This run uses the IHP SG13G2 PDK with a modified .lib file. The gates' delay, capacitance and power values were changed, so the results differ from those of the original IHP SG13G2. The other PDK files (.lef, .gds, wire RC) are unchanged.

## config.mk

```make
export PLATFORM = ihp-sg13g2
export DESIGN_NAME = alu_pipe
export DESIGN_NICKNAME = d
export VERILOG_FILES = /design/src/rtl/alu_pipe.sv
export SDC_FILE = /design/constraint.sdc
export NUM_CORES = 1
export LEC_CHECK = 0
export BUFFER_PORTS_ARGS = -buffer_cell sg13g2_buf_2
export CAP_MARGIN = 20
export CORE_ASPECT_RATIO = 1.75
export CORE_MARGIN = 25
export CORE_UTILIZATION = 28
export CTS_CLUSTER_DIAMETER = 40
export DETAILED_ROUTE_END_ITERATION = 6
export LIB_FILES = /design/modified/sg13g2_stdcell_typ_1p20V_25C.lib
export PLACE_DENSITY = 0.53
export SYNTH_ARGS = -nofsm -noshare
export SYNTH_HDL_FRONTEND = slang
export SYNTH_SLANG_ARGS = --single-unit
```

## constraint.sdc

```tcl
create_clock -name clk -period 19.6 [get_ports clk]
set_input_delay 4.9 -clock clk [delete_from_list [all_inputs] [get_ports clk]]
set_output_delay 4.9 -clock clk [all_outputs]
set_load 0.005 [all_outputs]
```

## src/rtl/alu_pipe.sv

```systemverilog
// alu_pipe: registered execute-stage ALU with valid/ready handshake, iterative multiply and sticky overflow
module alu_pipe #(
    parameter int WIDTH = 32,
    localparam int SHW = $clog2(WIDTH)
) (
    input  logic             clk,
    input  logic             rst,
    input  logic             in_valid,
    output logic             in_ready,
    input  logic [WIDTH-1:0] A,
    input  logic [WIDTH-1:0] B,
    input  logic [3:0]       Ctrl,
    output logic             out_valid,
    input  logic             out_ready,
    output logic [WIDTH-1:0] Result,
    output logic             Carryout,
    output logic             Overflow,
    output logic             Zero,
    output logic             Illegal,
    input  logic             clr_sticky,
    output logic             ovf_sticky
);
    typedef enum logic {IDLE, MUL_BUSY} state_t;

    localparam logic [3:0] OP_AND = 4'b0000;
    localparam logic [3:0] OP_OR  = 4'b0001;
    localparam logic [3:0] OP_ADD = 4'b0010;
    localparam logic [3:0] OP_XOR = 4'b0011;
    localparam logic [3:0] OP_SUB = 4'b0110;
    localparam logic [3:0] OP_SLT = 4'b0111;
    localparam logic [3:0] OP_SRL = 4'b1000;
    localparam logic [3:0] OP_SRA = 4'b1001;
    localparam logic [3:0] OP_MUL = 4'b1010;
    localparam logic [3:0] OP_NOR = 4'b1100;
    localparam logic [3:0] OP_SLL = 4'b1111;

    state_t             state_q, state_d;
    logic               out_valid_q, out_valid_d;
    logic [WIDTH-1:0]   result_q, result_d;
    logic               carry_q, carry_d, ovf_q, ovf_d, zero_q, zero_d;
    logic               illegal_q, illegal_d, sticky_q, sticky_d;
    logic [SHW-1:0]     cnt_q, cnt_d;
    logic [2*WIDTH-1:0] mcand_q, mcand_d, acc_q, acc_d;
    logic [WIDTH-1:0]   mplier_q, mplier_d;

    logic               is_sub, is_addsub, alu_cy, alu_ov, alu_il, accept, sticky_set;
    logic [WIDTH-1:0]   b_eff, alu_res;
    logic [WIDTH:0]     sum;
    logic [SHW-1:0]     sh;
    logic [2*WIDTH-1:0] acc_step;

    assign in_ready   = (state_q == IDLE) && (!out_valid_q || out_ready);
    assign accept     = in_valid && in_ready;
    assign out_valid  = out_valid_q;
    assign Result     = result_q;
    assign Carryout   = carry_q;
    assign Overflow   = ovf_q;
    assign Zero       = zero_q;
    assign Illegal    = illegal_q;
    assign ovf_sticky = sticky_q;

    // Single-cycle datapath; SUB reuses the adder as A + ~B + 1 so its carry means "no borrow"
    always_comb begin
        is_sub    = Ctrl == OP_SUB;
        is_addsub = is_sub || Ctrl == OP_ADD;
        b_eff     = is_sub ? ~B : B;
        sum       = {1'b0, A} + {1'b0, b_eff} + {{WIDTH{1'b0}}, is_sub};
        sh        = A[SHW-1:0];
        alu_cy    = is_addsub & sum[WIDTH];
        alu_ov    = is_addsub & (A[WIDTH-1] == b_eff[WIDTH-1]) & (sum[WIDTH-1] != A[WIDTH-1]);
        alu_il    = 1'b0;
        case (Ctrl)
            OP_AND:         alu_res = A & B;
            OP_OR:          alu_res = A | B;
            OP_ADD, OP_SUB: alu_res = sum[WIDTH-1:0];
            OP_XOR:         alu_res = A ^ B;
            OP_SLT:         alu_res = {{(WIDTH-1){1'b0}}, $signed(A) < $signed(B)};
            OP_SRL:         alu_res = B >> sh;
            OP_SRA:         alu_res = $signed(B) >>> sh;
            OP_MUL:         alu_res = '0;
            OP_NOR:         alu_res = ~(A | B);
            OP_SLL:         alu_res = B << sh;
            default: begin
                alu_res = '0;
                alu_il  = 1'b1;
            end
        endcase
    end

    // Handshake FSM: loads single-cycle results directly, or runs one shift-add step per cycle for MUL
    always_comb begin
        state_d     = state_q;
        out_valid_d = out_ready ? 1'b0 : out_valid_q;
        result_d    = result_q;
        carry_d     = carry_q;
        ovf_d       = ovf_q;
        zero_d      = zero_q;
        illegal_d   = illegal_q;
        cnt_d       = cnt_q;
        mcand_d     = mcand_q;
        mplier_d    = mplier_q;
        acc_d       = acc_q;
        sticky_set  = 1'b0;
        acc_step    = acc_q + (mplier_q[0] ? mcand_q : '0);
        case (state_q)
            IDLE: begin
                if (accept && Ctrl == OP_MUL) begin
                    mcand_d  = {{WIDTH{1'b0}}, A};
                    mplier_d = B;
                    acc_d    = '0;
                    cnt_d    = SHW'(WIDTH - 1);
                    state_d  = MUL_BUSY;
                end else if (accept) begin
                    out_valid_d = 1'b1;
                    result_d    = alu_res;
                    carry_d     = alu_cy;
                    ovf_d       = alu_ov;
                    zero_d      = alu_res == '0;
                    illegal_d   = alu_il;
                    sticky_set  = alu_ov;
                end
            end
            MUL_BUSY: begin
                acc_d    = acc_step;
                mcand_d  = mcand_q << 1;
                mplier_d = mplier_q >> 1;
                cnt_d    = cnt_q - 1'b1;
                if (cnt_q == '0) begin
                    out_valid_d = 1'b1;
                    result_d    = acc_step[WIDTH-1:0];
                    carry_d     = 1'b0;
                    ovf_d       = |acc_step[2*WIDTH-1:WIDTH];
                    zero_d      = acc_step[WIDTH-1:0] == '0;
                    illegal_d   = 1'b0;
                    cnt_d       = '0;
                    state_d     = IDLE;
                end
            end
            default: state_d = IDLE;
        endcase
        sticky_d = sticky_set | (sticky_q & ~clr_sticky);
    end

    // State and result registers; reset aborts any multiply in flight
    always_ff @(posedge clk or posedge rst) begin
        if (rst) begin
            state_q     <= IDLE;
            out_valid_q <= 1'b0;
            result_q    <= '0;
            carry_q     <= 1'b0;
            ovf_q       <= 1'b0;
            zero_q      <= 1'b1;
            illegal_q   <= 1'b0;
            sticky_q    <= 1'b0;
            cnt_q       <= '0;
            mcand_q     <= '0;
            mplier_q    <= '0;
            acc_q       <= '0;
        end else begin
            state_q     <= state_d;
            out_valid_q <= out_valid_d;
            result_q    <= result_d;
            carry_q     <= carry_d;
            ovf_q       <= ovf_d;
            zero_q      <= zero_d;
            illegal_q   <= illegal_d;
            sticky_q    <= sticky_d;
            cnt_q       <= cnt_d;
            mcand_q     <= mcand_d;
            mplier_q    <= mplier_d;
            acc_q       <= acc_d;
        end
    end
endmodule

```

## ihp-sg13g2_excerpts/config.mk

```make
# Excerpt of ihp-sg13g2/config.mk
# The design's config.mk overrides what is set with ?=.
export DONT_USE_CELLS += \
sg13g2_lgcp_1 \
sg13g2_sighold \
sg13g2_slgcp_1 \
sg13g2_dfrbp_2
export IO_PLACER_V ?= Metal2
export IO_PLACER_H ?= Metal3
export MIN_ROUTING_LAYER    ?= Metal2
export MAX_ROUTING_LAYER    ?= Metal5
```

## ihp-sg13g2_excerpts/tech.lef

```lef
# Excerpt of ihp-sg13g2/lef/sg13g2_tech.lef
LAYER Metal1
  TYPE ROUTING ;
  DIRECTION HORIZONTAL ;
  PITCH 0.42 ;
  WIDTH 0.16 ;
END Metal1
LAYER Metal2
  TYPE ROUTING ;
  DIRECTION VERTICAL ;
  PITCH 0.48 ;
  WIDTH 0.20 ;
END Metal2
LAYER Metal3
  TYPE ROUTING ;
  DIRECTION HORIZONTAL ;
  PITCH 0.42 ;
  WIDTH 0.20 ;
END Metal3
LAYER Metal4
  TYPE ROUTING ;
  DIRECTION VERTICAL ;
  PITCH 0.48 ;
  WIDTH 0.20 ;
END Metal4
LAYER Metal5
  TYPE ROUTING ;
  DIRECTION HORIZONTAL ;
  PITCH 0.42 ;
  WIDTH 0.20 ;
END Metal5
# Excerpt of ihp-sg13g2/lef/sg13g2_stdcell.lef
SITE CoreSite
  CLASS CORE ;
  SIZE 0.48 BY 3.78 ;
END CoreSite
```

## ihp-sg13g2_excerpts/setRC.tcl

```tcl
# Excerpt of ihp-sg13g2/setRC.tcl
# kohm/um and pF/um, for estimates until the routed wires are extracted.
set_layer_rc -layer Metal2 -resistance 2.53519E-03 -capacitance 1.69121E-04
set_layer_rc -layer Metal3 -resistance 1.54329E-03 -capacitance 1.82832E-04
set_layer_rc -layer Metal4 -resistance 6.31424E-04 -capacitance 1.66454E-04
set_layer_rc -layer Metal5 -resistance 6.84051E-04 -capacitance 8.57431E-05
set_wire_rc -signal -resistance 2.07259E-03 -capacitance 1.73072E-04
set_wire_rc -clock -resistance 2.48603E-03 -capacitance 1.44812E-04
```

## ihp-sg13g2_excerpts/modified/cells.lib

```liberty
/* Modified .lib (not the original IHP SG13G2 values) */
/* An excerpt, not the whole library; the values are the modified ones that the flow read. Cells:
   for some kinds of gate, the type with the most total area after synthesis. Some cells of the
   worst setup path after layout are included. Delay tables are given for some arcs of that path,
   cut to the rows and columns near its slews and loads. The other tables are samples, cut to their
   first index points. Other cells, attributes and tables are omitted. */
/* /design/modified/sg13g2_stdcell_typ_1p20V_25C.lib (modified) */
library (sg13g2_stdcell_typ_1p20V_25C) {
  delay_model : table_lookup;
  capacitive_load_unit (1,pf);
  leakage_power_unit : "1pW";
  time_unit : "1ns";
  voltage_unit : "1V";
  nom_voltage : 1.2;
  power_lut_template (POWER_7x7ds1) {
    variable_1 : input_transition_time;
    variable_2 : total_output_net_capacitance;
  }
  lu_table_template (TIMING_DELAY_7x7ds1) {
    variable_1 : input_net_transition;
    variable_2 : total_output_net_capacitance;
  }
  power_lut_template (passive_POWER_7x1ds1) {
    variable_1 : input_transition_time;
  }
  cell (sg13g2_a21oi_1) {
    area : 9.072;
    cell_leakage_power : 88.1473;
    pin (Y) {
      direction : "output";
      function : "!((A1*A2)+B1)";
      timing () {
        related_pin : "A2";
        timing_sense : negative_unate;
        timing_type : combinational;
        cell_rise (TIMING_DELAY_7x7ds1) {
          index_1 ("0.0966, 0.174, 0.3294");
          index_2 ("0.001, 0.0234");
          values ( \
            "0.0831245, 0.219637", \
            "0.100136, 0.247476", \
            "0.12236, 0.296557" \
          );
        }
      }
    }
    pin (A1) {
      direction : "input";
      capacitance : 0.00229058;
    }
    pin (A2) {
      direction : "input";
      capacitance : 0.00231761;
    }
    pin (B1) {
      direction : "input";
      capacitance : 0.0021875;
    }
  }
  cell (sg13g2_and2_1) {
    area : 9.072;
    cell_leakage_power : 116.969;
    pin (X) {
      direction : "output";
      function : "(A*B)";
    }
    pin (A) {
      direction : "input";
      capacitance : 0.0021866;
    }
    pin (B) {
      direction : "input";
      capacitance : 0.00218106;
    }
  }
  cell (sg13g2_and4_1) {
    area : 14.5152;
    pin (X) {
      direction : "output";
      function : "(A*B*C*D)";
      timing () {
        related_pin : "B";
        timing_sense : positive_unate;
        timing_type : combinational;
        cell_rise (TIMING_DELAY_7x7ds1) {
          index_1 ("0.0186, 0.0966, 0.174");
          index_2 ("0.001, 0.0234, 0.039");
          values ( \
            "0.224546, 0.371003, 0.450143", \
            "0.276401, 0.423359, 0.50333", \
            "0.317786, 0.467315, 0.547612" \
          );
        }
      }
    }
    pin (A) {
      direction : "input";
      capacitance : 0.002038;
    }
    pin (B) {
      direction : "input";
      capacitance : 0.00214638;
    }
    pin (C) {
      direction : "input";
      capacitance : 0.00214242;
    }
    pin (D) {
      direction : "input";
      capacitance : 0.00214927;
    }
  }
  cell (sg13g2_buf_1) {
    area : 7.2576;
    cell_leakage_power : 68.3965;
    pin (X) {
      direction : "output";
      function : "A";
      timing () {
        related_pin : "A";
        timing_sense : positive_unate;
        timing_type : combinational;
        cell_rise (TIMING_DELAY_7x7ds1) {
          index_1 ("0.0966, 0.174, 0.3294, 0.6408");
          index_2 ("0.0234, 0.039, 0.0648");
          values ( \
            "0.27458, 0.35489, 0.48703", \
            "0.314233, 0.394391, 0.526753", \
            "0.372975, 0.452982, 0.584746", \
            "0.458175, 0.537495, 0.669092" \
          );
        }
      }
    }
    pin (A) {
      direction : "input";
      capacitance : 0.00172018;
    }
  }
  cell (sg13g2_dfrbpq_1) {
    area : 48.9888;
    cell_leakage_power : 403.308;
    pin (Q) {
      direction : "output";
      function : "IQ";
      timing () {
        related_pin : "CLK";
        timing_sense : non_unate;
        timing_type : rising_edge;
        cell_rise (TIMING_DELAY_7x7ds1) {
          index_1 ("0.0186, 0.0966, 0.174");
          index_2 ("0.001, 0.0234, 0.039");
          values ( \
            "0.181322, 0.257005, 0.307252", \
            "0.224904, 0.301254, 0.351635", \
            "0.25468, 0.33089, 0.381258" \
          );
        }
      }
    }
    pin (CLK) {
      direction : "input";
      capacitance : 0.00196647;
      internal_power () {
        rise_power (passive_POWER_7x1ds1) {
          index_1 ("0.0186, 0.0966");
          values ( \
            "0.0123724, 0.0119398" \
          );
        }
      }
    }
    pin (D) {
      direction : "input";
      capacitance : 0.00100793;
    }
    pin (RESET_B) {
      direction : "input";
      capacitance : 0.00361153;
    }
    ff (IQ,IQN) {
      clear : "RESET_B'";
      clocked_on : "CLK";
      next_state : "D";
    }
  }
  cell (sg13g2_inv_1) {
    area : 5.4432;
    cell_leakage_power : 73.7137;
    pin (Y) {
      direction : "output";
      function : "!(A)";
      timing () {
        related_pin : "A";
        timing_sense : negative_unate;
        timing_type : combinational;
        cell_rise (TIMING_DELAY_7x7ds1) {
          index_1 ("0.0186, 0.0966");
          index_2 ("0.001, 0.0234, 0.039, 0.0648");
          values ( \
            "0.0205647, 0.0848969, 0.128137, 0.199515", \
            "0.0398334, 0.127379, 0.172342, 0.243951" \
          );
        }
      }
    }
    pin (A) {
      direction : "input";
      capacitance : 0.00217926;
    }
  }
  cell (sg13g2_mux2_1) {
    area : 18.144;
    cell_leakage_power : 167.511;
    pin (X) {
      direction : "output";
      function : "(!S*A0)+(S*A1)";
      timing () {
        related_pin : "A0";
        timing_sense : positive_unate;
        timing_type : combinational;
        cell_fall (TIMING_DELAY_7x7ds1) {
          index_1 ("0.0966, 0.174");
          index_2 ("0.001, 0.0234, 0.039");
          values ( \
            "0.22537, 0.357532, 0.423444", \
            "0.267262, 0.403392, 0.469824" \
          );
        }
      }
    }
    pin (A0) {
      direction : "input";
      capacitance : 0.00211322;
    }
    pin (A1) {
      direction : "input";
      capacitance : 0.0021923;
    }
    pin (S) {
      direction : "input";
      capacitance : 0.00383824;
    }
  }
  cell (sg13g2_nand2_1) {
    area : 7.2576;
    cell_leakage_power : 78.8082;
    pin (Y) {
      direction : "output";
      function : "!(A*B)";
    }
    pin (A) {
      direction : "input";
      capacitance : 0.00277049;
    }
    pin (B) {
      direction : "input";
      capacitance : 0.002859;
    }
  }
  cell (sg13g2_nand4_1) {
    area : 10.8864;
    pin (Y) {
      direction : "output";
      function : "!(A*B*C*D)";
      timing () {
        related_pin : "D";
        timing_sense : negative_unate;
        timing_type : combinational;
        cell_fall (TIMING_DELAY_7x7ds1) {
          index_1 ("0.174, 0.3294, 0.6408");
          index_2 ("0.001, 0.0234");
          values ( \
            "0.20493, 0.507766", \
            "0.247034, 0.573504", \
            "0.303967, 0.684251" \
          );
        }
      }
    }
    pin (A) {
      direction : "input";
      capacitance : 0.00275619;
    }
    pin (B) {
      direction : "input";
      capacitance : 0.00288993;
    }
    pin (C) {
      direction : "input";
      capacitance : 0.00290791;
    }
    pin (D) {
      direction : "input";
      capacitance : 0.00287937;
    }
  }
  cell (sg13g2_nor2_1) {
    area : 7.2576;
    cell_leakage_power : 84.582;
    pin (Y) {
      direction : "output";
      function : "!(A+B)";
      internal_power () {
        related_pin : "B";
        rise_power (POWER_7x7ds1) {
          index_1 ("0.0186, 0.0966");
          index_2 ("0.001, 0.0234, 0.039");
          values ( \
            "0.0029629, 0.00351708, 0.00352041", \
            "0.00285225, 0.00318111, 0.00322822" \
          );
        }
      }
    }
    pin (A) {
      direction : "input";
      capacitance : 0.00301027;
    }
    pin (B) {
      direction : "input";
      capacitance : 0.00288987;
    }
  }
  cell (sg13g2_nor4_1) {
    area : 10.8864;
    pin (Y) {
      direction : "output";
      function : "!(A+B+C+D)";
      timing () {
        related_pin : "D";
        timing_sense : negative_unate;
        timing_type : combinational;
        cell_rise (TIMING_DELAY_7x7ds1) {
          index_1 ("0.174, 0.3294, 0.6408");
          index_2 ("0.001, 0.0234, 0.039");
          values ( \
            "0.170958, 0.58596, 0.860283", \
            "0.211921, 0.671892, 0.947951", \
            "0.271149, 0.82511, 1.12168" \
          );
        }
      }
    }
    pin (A) {
      direction : "input";
      capacitance : 0.00295688;
    }
    pin (B) {
      direction : "input";
      capacitance : 0.00297297;
    }
    pin (C) {
      direction : "input";
      capacitance : 0.00294261;
    }
    pin (D) {
      direction : "input";
      capacitance : 0.00280426;
    }
  }
  cell (sg13g2_o21ai_1) {
    area : 9.072;
    cell_leakage_power : 93.7136;
    pin (Y) {
      direction : "output";
      function : "!((A1+A2)*B1)";
      timing () {
        related_pin : "A2";
        timing_sense : negative_unate;
        timing_type : combinational;
        cell_fall (TIMING_DELAY_7x7ds1) {
          index_1 ("0.0186, 0.0966, 0.174");
          index_2 ("0.001, 0.0234, 0.039");
          values ( \
            "0.0605565, 0.205856, 0.304704", \
            "0.096351, 0.259861, 0.359986", \
            "0.115918, 0.304384, 0.409255" \
          );
        }
      }
      internal_power () {
        related_pin : "B1";
        rise_power (POWER_7x7ds1) {
          index_1 ("0.0186, 0.0966");
          index_2 ("0.001, 0.0234, 0.039");
          values ( \
            "0.00207137, 0.00269951, 0.00269018", \
            "0.00188378, 0.00241082, 0.00245849" \
          );
        }
      }
    }
    pin (A1) {
      direction : "input";
      capacitance : 0.00293325;
    }
    pin (A2) {
      direction : "input";
      capacitance : 0.00290632;
    }
    pin (B1) {
      direction : "input";
      capacitance : 0.00279238;
    }
  }
  cell (sg13g2_or2_1) {
    area : 9.072;
    cell_leakage_power : 113.746;
    pin (X) {
      direction : "output";
      function : "(A+B)";
      timing () {
        related_pin : "A";
        timing_sense : positive_unate;
        timing_type : combinational;
        cell_rise (TIMING_DELAY_7x7ds1) {
          index_1 ("0.0186, 0.0966, 0.174");
          index_2 ("0.001, 0.0234, 0.039");
          values ( \
            "0.0789134, 0.171277, 0.232084", \
            "0.130943, 0.224039, 0.28492", \
            "0.164496, 0.25881, 0.319633" \
          );
        }
      }
    }
    pin (A) {
      direction : "input";
      capacitance : 0.00190094;
    }
    pin (B) {
      direction : "input";
      capacitance : 0.00176878;
    }
  }
  cell (sg13g2_xnor2_1) {
    area : 14.5152;
    cell_leakage_power : 136.337;
    pin (Y) {
      direction : "output";
      function : "!(A^B)";
      timing () {
        related_pin : "A";
        timing_sense : non_unate;
        timing_type : combinational;
        cell_rise (TIMING_DELAY_7x7ds1) {
          index_1 ("0.0186, 0.0966");
          index_2 ("0.001, 0.0234, 0.039");
          values ( \
            "0.0745227, 0.255389, 0.378595", \
            "0.112255, 0.299459, 0.423164" \
          );
        }
      }
    }
    pin (A) {
      direction : "input";
      capacitance : 0.00466609;
    }
    pin (B) {
      direction : "input";
      capacitance : 0.0042233;
    }
  }
}
```

The following results are with the modified .lib, not the original.
=== Yosys cells after proc, flatten, opt, wreduce, memory -nomap -nowiden ===
Cells that the tools add are included.

* Flip-flop bits (word level): 204
* Bits of input ports: 73
* Output and inout bits: 39
* Word-level logic and storage cells: 105

* Add/subtract/negate cells: 4
* Order comparisons: 1
* Equal/unequal tests: 16
* Shifts and indexed selects: 3
* Mux-type cells: 43
* Bitwise operators: 12
* Reduce and logical (&&, ||, !) cells: 14

{| class="wikitable"
|+ Operators with widths
! cell !! count
|-
| $pmux W32 S9 || 1
|-
| $pmux W64 S2 || 2
|-
| $mux W64 || 3
|-
| $mux W32 || 5
|-
| $pmux W32 S2 || 2
|-
| $add A64 B64 Y64 || 1
|-
| $logic_not A32 Y1 || 2
|-
| $not A32 Y32 || 2
|-
| $add A32 B32 Y33 || 1
|-
| $add A33 B1 Y33 || 1
|-
| $and A32 B32 Y32 || 1
|-
| $lt A32 B32 Y1 || 1
|-
| $or A32 B32 Y32 || 1
|-
| $reduce_or A32 Y1 || 1
|-
| $shl A32 B5 Y32 || 1
|-
| $shr A32 B5 Y32 || 1
|-
| $sshr A32 B5 Y32 || 1
|-
| $xor A32 B32 Y32 || 1
|-
| $mux W1 || 21
|-
| $eq A4 B4 Y1 const B || 5
|-
| $pmux W1 S2 || 6
|-
| $reduce_or A11 Y1 || 1
|-
| $mux W5 || 2
|-
| $pmux W5 S2 || 1
|-
| other kinds (18) || 29
|}

=== Depth between registers and ports, before layout ===
* Depth after elaboration: 10
* Mapped depth: 30
* Depth with buffers taken out: 20

=== Worst setup path before layout ===
Ideal clock, no wire load.

* Path type: input -> output
* Start point: input out_ready
* End point: output in_ready
* Arrival time: 5.123 ns
* Setup slack: 9.577 ns
* Stages: 2
* Cell sequence: nor2b_1 -> nor2_1

* Longest elaborated chain between the ends: 2

{| class="wikitable"
|+ Ends and longest elaborated chain
! what !! RTL line !! text
|-
| start, declared || 14 || <nowiki>input logic out_ready,</nowiki>
|-
| $logic_or A1 B1 Y1 || 52 || <nowiki>assign in_ready = (state_q == IDLE) && (!out_valid_q || out_ready);</nowiki>
|-
| $logic_and A1 B1 Y1 || 52 ||
|-
| end, declared || 9 || <nowiki>output logic in_ready,</nowiki>
|}

Every way passes these cells.

=== Worst setup path in the final report ===
* Start point: input A[1]
* End point: register zero_q (netlist: Zero)

* Longest elaborated chain between the ends: 7
* Elaborated cells between the ends (all ways): 15
* Those cells by class: 2 x add/sub; 1 x order compare; 3 x shift; 4 x mux; 4 x bitwise; 1 x reduce/logical

{| class="wikitable"
|+ Ends and longest elaborated chain
! what !! RTL line !! text
|-
| start, declared || 10 || <nowiki>input logic [WIDTH-1:0] A,</nowiki>
|-
| $add A32 B32 Y33 / $or A32 B32 Y32 (equally long branches) || 67, 74, 81 ||
|-
| $add A33 B1 Y33 / $not A32 Y32 (equally long branches) || 67, 81 ||
|-
| $pmux W32 S9 * || 72 || <nowiki>case (Ctrl)</nowiki>
|-
| $logic_not A32 Y1 * || 118 || <nowiki>zero_d = alu_res == '0;</nowiki>
|-
| $mux W1 * || 113 || <nowiki>end else if (accept) begin</nowiki>
|-
| $mux W1 * || 107 || <nowiki>if (accept && Ctrl == OP_MUL) begin</nowiki>
|-
| $pmux W1 S2 * || 105 || <nowiki>case (state_q)</nowiki>
|-
| end signal, assigned || 165 || <nowiki>zero_q <= zero_d;</nowiki>
|-
| end, declared || 40 || <nowiki>logic carry_q, carry_d, ovf_q, ovf_d, zero_q, zero_d;</nowiki>
|}

Every way passes the cells marked *; elsewhere a longest branch is shown, timed or not. The select of a mux whose other input is x is not followed.
A chain may end at the register's enable or synchronous reset.

=== Use of the excerpt's cells after synthesis ===
{| class="wikitable"
|+ Cells by type
! cell !! count !! area (um^2)
|-
| dfrbpq_1 || 204 || 9993.7
|-
| o21ai_1 || 500 || 4536.0
|-
| nor2_1 || 425 || 3084.5
|-
| xnor2_1 || 183 || 2656.3
|-
| nand2_1 || 363 || 2634.5
|-
| buf_1 || 349 || 2532.9
|-
| mux2_1 || 121 || 2195.4
|-
| a21oi_1 || 238 || 2159.1
|-
| inv_1 || 185 || 1007.0
|-
| and2_1 || 75 || 680.4
|-
| or2_1 || 45 || 408.2
|-
| nor4_1 || 37 || 402.8
|-
| nand4_1 || 31 || 337.5
|-
| and4_1 || 12 || 174.2
|-
| types not in the excerpt (25) || 1039 || 12436.2
|-
| total || 3807 || 45238.7
|}

=== Worst setup path after layout, arc by arc ===
Extracted parasitics: loads include the wires, and delays are computed at the effective capacitance, not at the whole load.

* Path type: input -> register
* Arrival at the input port: 4.9000 ns

{| class="wikitable"
|+ Arc by arc
! cell !! pins !! transitions !! wire delay to the input (ns) !! input transition (ns) !! output load (pF) !! cell delay (ns)
|-
| buf_2 || A->X || fall->fall || 0.0001 || 0.0001 || 0.0258 || 0.1574
|-
| inv_1 || A->Y || fall->rise || 0.0002 || 0.0934 || 0.0273 || 0.1366
|-
| buf_1 || A->X || rise->rise || 0.0004 || 0.1217 || 0.0285 || 0.3134
|-
| buf_1 || A->X || rise->rise || 0.0008 || 0.2255 || 0.0363 || 0.3989
|-
| buf_1 || A->X || rise->rise || 0.0005 || 0.2833 || 0.0270 || 0.3739
|-
| buf_1 || A->X || rise->rise || 0.0002 || 0.2160 || 0.0320 || 0.3742
|-
| buf_1 || A->X || rise->rise || 0.0002 || 0.2519 || 0.0523 || 0.4912
|-
| mux2_1 || S->X || rise->fall || 0.0014 || 0.4013 || 0.0240 || 0.5273
|-
| mux2_1 || A0->X || fall->fall || 0.0006 || 0.1649 || 0.0200 || 0.3770
|-
| nand2_1 || B->Y || fall->rise || 0.0002 || 0.1553 || 0.0035 || 0.1189
|-
| o21ai_1 || B1->Y || rise->fall || 0.0000 || 0.0959 || 0.0082 || 0.1352
|-
| a21oi_1 || A2->Y || fall->rise || 0.0000 || 0.1505 || 0.0040 || 0.1141
|-
| o21ai_1 || A2->Y || rise->fall || 0.0000 || 0.0777 || 0.0211 || 0.2304
|-
| nor2b_1 || A->Y || fall->rise || 0.0004 || 0.3124 || 0.0034 || 0.1593
|-
| and4_1 || C->X || rise->rise || 0.0000 || 0.1360 || 0.0034 || 0.3242
|-
| and4_1 || D->X || rise->rise || 0.0000 || 0.0871 || 0.0042 || 0.3102
|-
| nand4_1 || C->Y || rise->fall || 0.0000 || 0.0828 || 0.0087 || 0.2638
|-
| nor4_1 || B->Y || fall->rise || 0.0002 || 0.2434 || 0.0157 || 0.5166
|-
| nand4_1 || D->Y || rise->fall || 0.0004 || 0.5110 || 0.0045 || 0.3356
|-
| nor4_1 || D->Y || fall->rise || 0.0000 || 0.2000 || 0.0160 || 0.4599
|-
| and3_1 || B->X || rise->rise || 0.0004 || 0.5536 || 0.0083 || 0.4392
|-
| and4_1 || C->X || rise->rise || 0.0001 || 0.1089 || 0.0034 || 0.3107
|-
| and4_1 || B->X || rise->rise || 0.0000 || 0.0735 || 0.0028 || 0.2732
|-
| a21oi_1 || A1->Y || rise->fall || 0.0000 || 0.0749 || 0.0017 || 0.0637
|}

* Arrival time: 12.1112 ns
* Required time: 20.0241 ns
* Setup slack: 7.9130 ns

The following results are with the modified .lib, not the original.
==> flow_summary.rst <==
.. list-table::
   :header-rows: 1

   * - Metric
     - Value
   * - Result of the run
     - completed
   * - Root buffer cell
     - buf_16
   * - Share of the synthesized netlist area taken by xor and xnor gates
     - 0.0841
   * - Data arrival time of the critical path
     - 12.11 ns
   * - Logic pwr share
     - 0.436
   * - Design area
     - roughly 48,000 sq um
   * - Post-detailed-placement half-perimeter wirelength
     - around 130 mm
   * - Via count of the routed design
     - between 20,000 and 30,000
   * - Buffer levels on the longest clock path
     - 3
   * - Avg Vias per Cell
     - between 7 and 8
   * - Max_cap viols
     - 0
   * - Pleak
     - between 6000 and 7000 nW
   * - Proportion of synthesized chip area in sequential cells
     - 0.221
   * - Fraction of the mapped netlist area in simple logic gates
     - 0.264
   * - P&R area growth vs syn
     - 5.93%
   * - Critical path peak fanout
     - 8
   * - WHS Path Cells
     - 2
   * - Internal reg-to-reg setup slack
     - 12.08 ns
   * - Pins over their fanout limit
     - 0
   * - Router iterations before antenna repair
     - 5
   * - Worst Path Class, Setup
     - input pin to flip-flop
   * - Critical path required time
     - 20.02 ns
   * - Worst r2r path cells
     - 22
   * - Class of the worst hold path
     - flip-flop to flip-flop
   * - Number of port buffers
     - ~110
   * - Number of global-route vias before repair
     - between 20,000 and 30,000
   * - Hold endpoint
     - mplier_q[23]
   * - End of the worst register-to-register path
     - Overflow
   * - Power spent charging and discharging nets
     - ~1.1 mW
   * - Placement Cell Area
     - approximately 45,000 sq um
   * - Cell area after synthesis
     - between 40,000 and 50,000 sq um
   * - Design internal power
     - 2.13 mW
   * - Gp weighted congestion
     - ~0.65
   * - Count of unique library cells instantiated by Yosys
     - 39
   * - Count of yosys warnings during synthesis
     - 1
   * - Pin count of the biggest net entering global routing
     - 9
   * - Maximum operating frequency
     - between 80 and 90 MHz
   * - Initial Util
     - 0.282
   * - Clock-pin slew on the worst setup and hold paths
     - 0.04 ns
   * - Register share of total power
     - 0.312
   * - Boundary pin count
     - ~110
   * - Tightest hold margin
     - about 0.32 ns
   * - Fraction of power spent switching nets
     - 0.339
   * - Cell Pwr Density
     - between 60 and 70 nW/um^2
   * - # DRC
     - 0
   * - Final worst path period need
     - 11.69 ns
   * - Floorplan die area
     - 206,000 sq um
   * - Post-cts repair resize count
     - 0
   * - Starting DRT DRC Count
     - 3,273
   * - Number of buffers inserted by hold repair at cts
     - 0
   * - Post-CTS Repair Setup Buffers
     - 0
   * - Worst setup slack after layout
     - 7.91 ns
   * - CP Launch Type
     - input pin
   * - DIE HEIGHT
     - ~580 um
   * - Share of the synthesized area in compound gates (AO/OA/AOI/OAI)
     - 0.245
   * - Share of total power in the clock network
     - 0.252
   * - Sum of negative setup slack
     - 0 ns
   * - Slew at the pin closest to its max-slew limit
     - 0.993 ns
   * - FF+latch count, synth
     - approximately 200
   * - Fin. Hold Viols
     - 0
   * - Clock latency on the worst-skew pair
     - roughly 0.57 ns
   * - Synth Net Count
     - just under 4,000
   * - Congestion Overflow GR
     - 0
   * - Tapcell count
     - 0
   * - Most used flip-flop cell after synthesis
     - dfrbpq_1
   * - Worst rel slew slack
     - 0.604
   * - Worst Min Path Start
     - mplier_q[23]
   * - Unrepaired setup endpoints after global routing
     - no
   * - Max Clock Skew
     - roughly 0.025 ns
   * - TritonCTS Buffers
     - 55
   * - Final number of setup-violating endpoints
     - 0
   * - First-pass GRT wire length
     - 213 mm
   * - Post-Layout Cell Count
     - 3,924
   * - Dominant combinational cell family by area after synthesis
     - simple AND/OR/NAND/NOR gates
   * - Number of sinks handled by clock tree synthesis
     - between 200 and 250
   * - Pins over their slew limit
     - 0
   * - Instance count after placement with tap cells included
     - between 3,000 and 4,000
   * - Dpl ws
     - around 7.6 ns
   * - Syn_area_per_cell
     - about 12 sq um
   * - Routed wire length per instance
     - about 38 um
   * - Share of synthesized area spent on multiplexers
     - 0.0628
   * - CTS tree
     - built
   * - Origin of the critical flop-to-flop path
     - mplier_q[0]
   * - Area of the core region
     - around 160,000 sq um
   * - Portion of the clock cycle consumed by the worst path in the final layout
     - 0.596
   * - Number of antenna cells inserted
     - 0
   * - Category of the worst setup path capture point
     - flip-flop
   * - Antenna-violating nets left
     - 0
   * - Fin nets
     - approximately 4,000
   * - Number of levels the H-tree was split into
     - 3
   * - Fill cells
     - 11,200
   * - Fraction of final layout cells sized beyond drive strength 1
     - 0.0573
   * - GRT Resource Usage Total
     - 0.0921
   * - Width of the die
     - 354 um
   * - Number of core rows
     - 140
   * - Worst IR Drop VDD
     - 1610 uV
   * - Total wire length after detailed routing
     - ~150 mm
   * - Instance count of the mapped netlist
     - between 3,000 and 4,000
   * - Initial antenna violation count
     - 1
worst max path at each step:
stage | depth (start not counted) | from | endpoint
finish | 24 | A[1] | Zero
CTS | 24 | A[1] | Zero
global route | 24 | A[1] | Zero
detailed placement | 24 | A[1] | Zero
floorplan | 2 | out_ready | in_ready
global placement | 24 | A[1] | Zero
layout by cell type (no fill, tap or decap), types with 12 or more instances in the layout:
master    synthesis  layout
a21o_1           64      64
a21oi_1         238     238
a221oi_1        141     141
a22oi_1         137     137
and2_1           75      75
and4_1           12      12
buf_1           349     426
buf_16            5      59
buf_2           120     119
dfrbpq_1        204     204
inv_1           185     185
mux2_1          121     121
mux4_1           17      17
nand2_1         363     363
nand2b_1         65      65
nand3_1         136     136
nand3b_1         12      12
nand4_1          31      31
nor2_1          425     425
nor2b_1          75      75
nor3_1           98      98
nor4_1           37      37
o21ai_1         500     500
or2_1            45      45
xnor2_1         183     183
xor2_1           79      79
worst max-delay path: stages:
cell,delay [ns]
buf_2,0.16
inv_1,0.14
buf_1,0.31
buf_1,0.40
buf_1,0.37
buf_1,0.37
buf_1,0.49
mux2_1,0.53
mux2_1,0.38
nand2_1,0.12
o21ai_1,0.14
a21oi_1,0.11
o21ai_1,0.23
nor2b_1,0.16
and4_1,0.32
and4_1,0.31
nand4_1,0.26
nor4_1,0.52
nand4_1,0.34
nor4_1,0.46
and3_1,0.44
and4_1,0.31
and4_1,0.27
a21oi_1,0.06
final cells by class:
class,count,area [sq um],area share
inverters,185,1010,0.0210
flip-flops and latches,204,9990,0.209
repair buffers,537,4100,0.0855
clock inverters,14,138,0.00288
multi-input cells,2906,29700,0.619
clock buffers,78,3010,0.0628
power groups by stage:
stage               registers, mW  logic (mW)  clock network, mW
CTS                          1.01        1.41              0.811
detailed placement           1.02        1.40                  0
floorplan                   0.926        1.07                  0
global route                 1.03        1.56              0.830
finish                       1.01        1.41              0.813
global placement             1.02        1.40                  0
cell families after synthesis:
family	after synthesis
mux	138
flops	204
buf+inv	697
xor+xnor	262
compound gates	1084
simple gates	1422
synth_stat cells (31+ instances only):
library cell	count	area share
a21o_1	64	0.018
a21oi_1	238	0.048
a221oi_1	141	0.045
a22oi_1	137	0.033
and2_1	75	0.015
buf_1	349	0.056
buf_2	120	0.024
dfrbpq_1	204	0.22
inv_1	185	0.022
mux2_1	121	0.049
nand2_1	363	0.058
nand2b_1	65	0.013
nand3_1	136	0.027
nand4_1	31	0.0075
nor2_1	425	0.068
nor2b_1	75	0.015
nor3_1	98	0.020
nor4_1	37	0.0089
o21ai_1	500	0.10
or2_1	45	0.0090
xnor2_1	183	0.059
xor2_1	79	0.025
stage by stage:
stage                     utilization  total power [mW]
after floorplan                     -              2.00
after global placement          0.279              2.41
after detailed placement        0.279              2.42
after CTS                       0.299              3.23
after global routing            0.299              3.42
final                           0.299              3.23
metal layers:
| layer | up-vias | share of wire | wire [um] | GRT usage |
|---|---|---|---|---|
| Metal1 | 13400 | - | - | - |
| Metal2 | 13600 | 0.50 | 75300 | 0.254 |
| Metal3 | 1963 | 0.34 | 51700 | 0.109 |
| Metal4 | 29 | 0.15 | 22800 | 0.0224 |
| Metal5 | - | 0.0013 | 196 | 0 |
sequential cells by signal (all words and copies together) (netlist names):
| name | flops |
|---|---|
| ovf_sticky | 1 |
| mplier_q | 32 |
| Zero | 1 |
| cnt_q | 5 |
| Illegal | 1 |
| Carryout | 1 |
| mcand_q | 64 |
| Overflow | 1 |
| acc_q | 64 |
| out_valid | 1 |
| state_q | 1 |
| Result | 32 |
(Power assumes the default switching activity.)
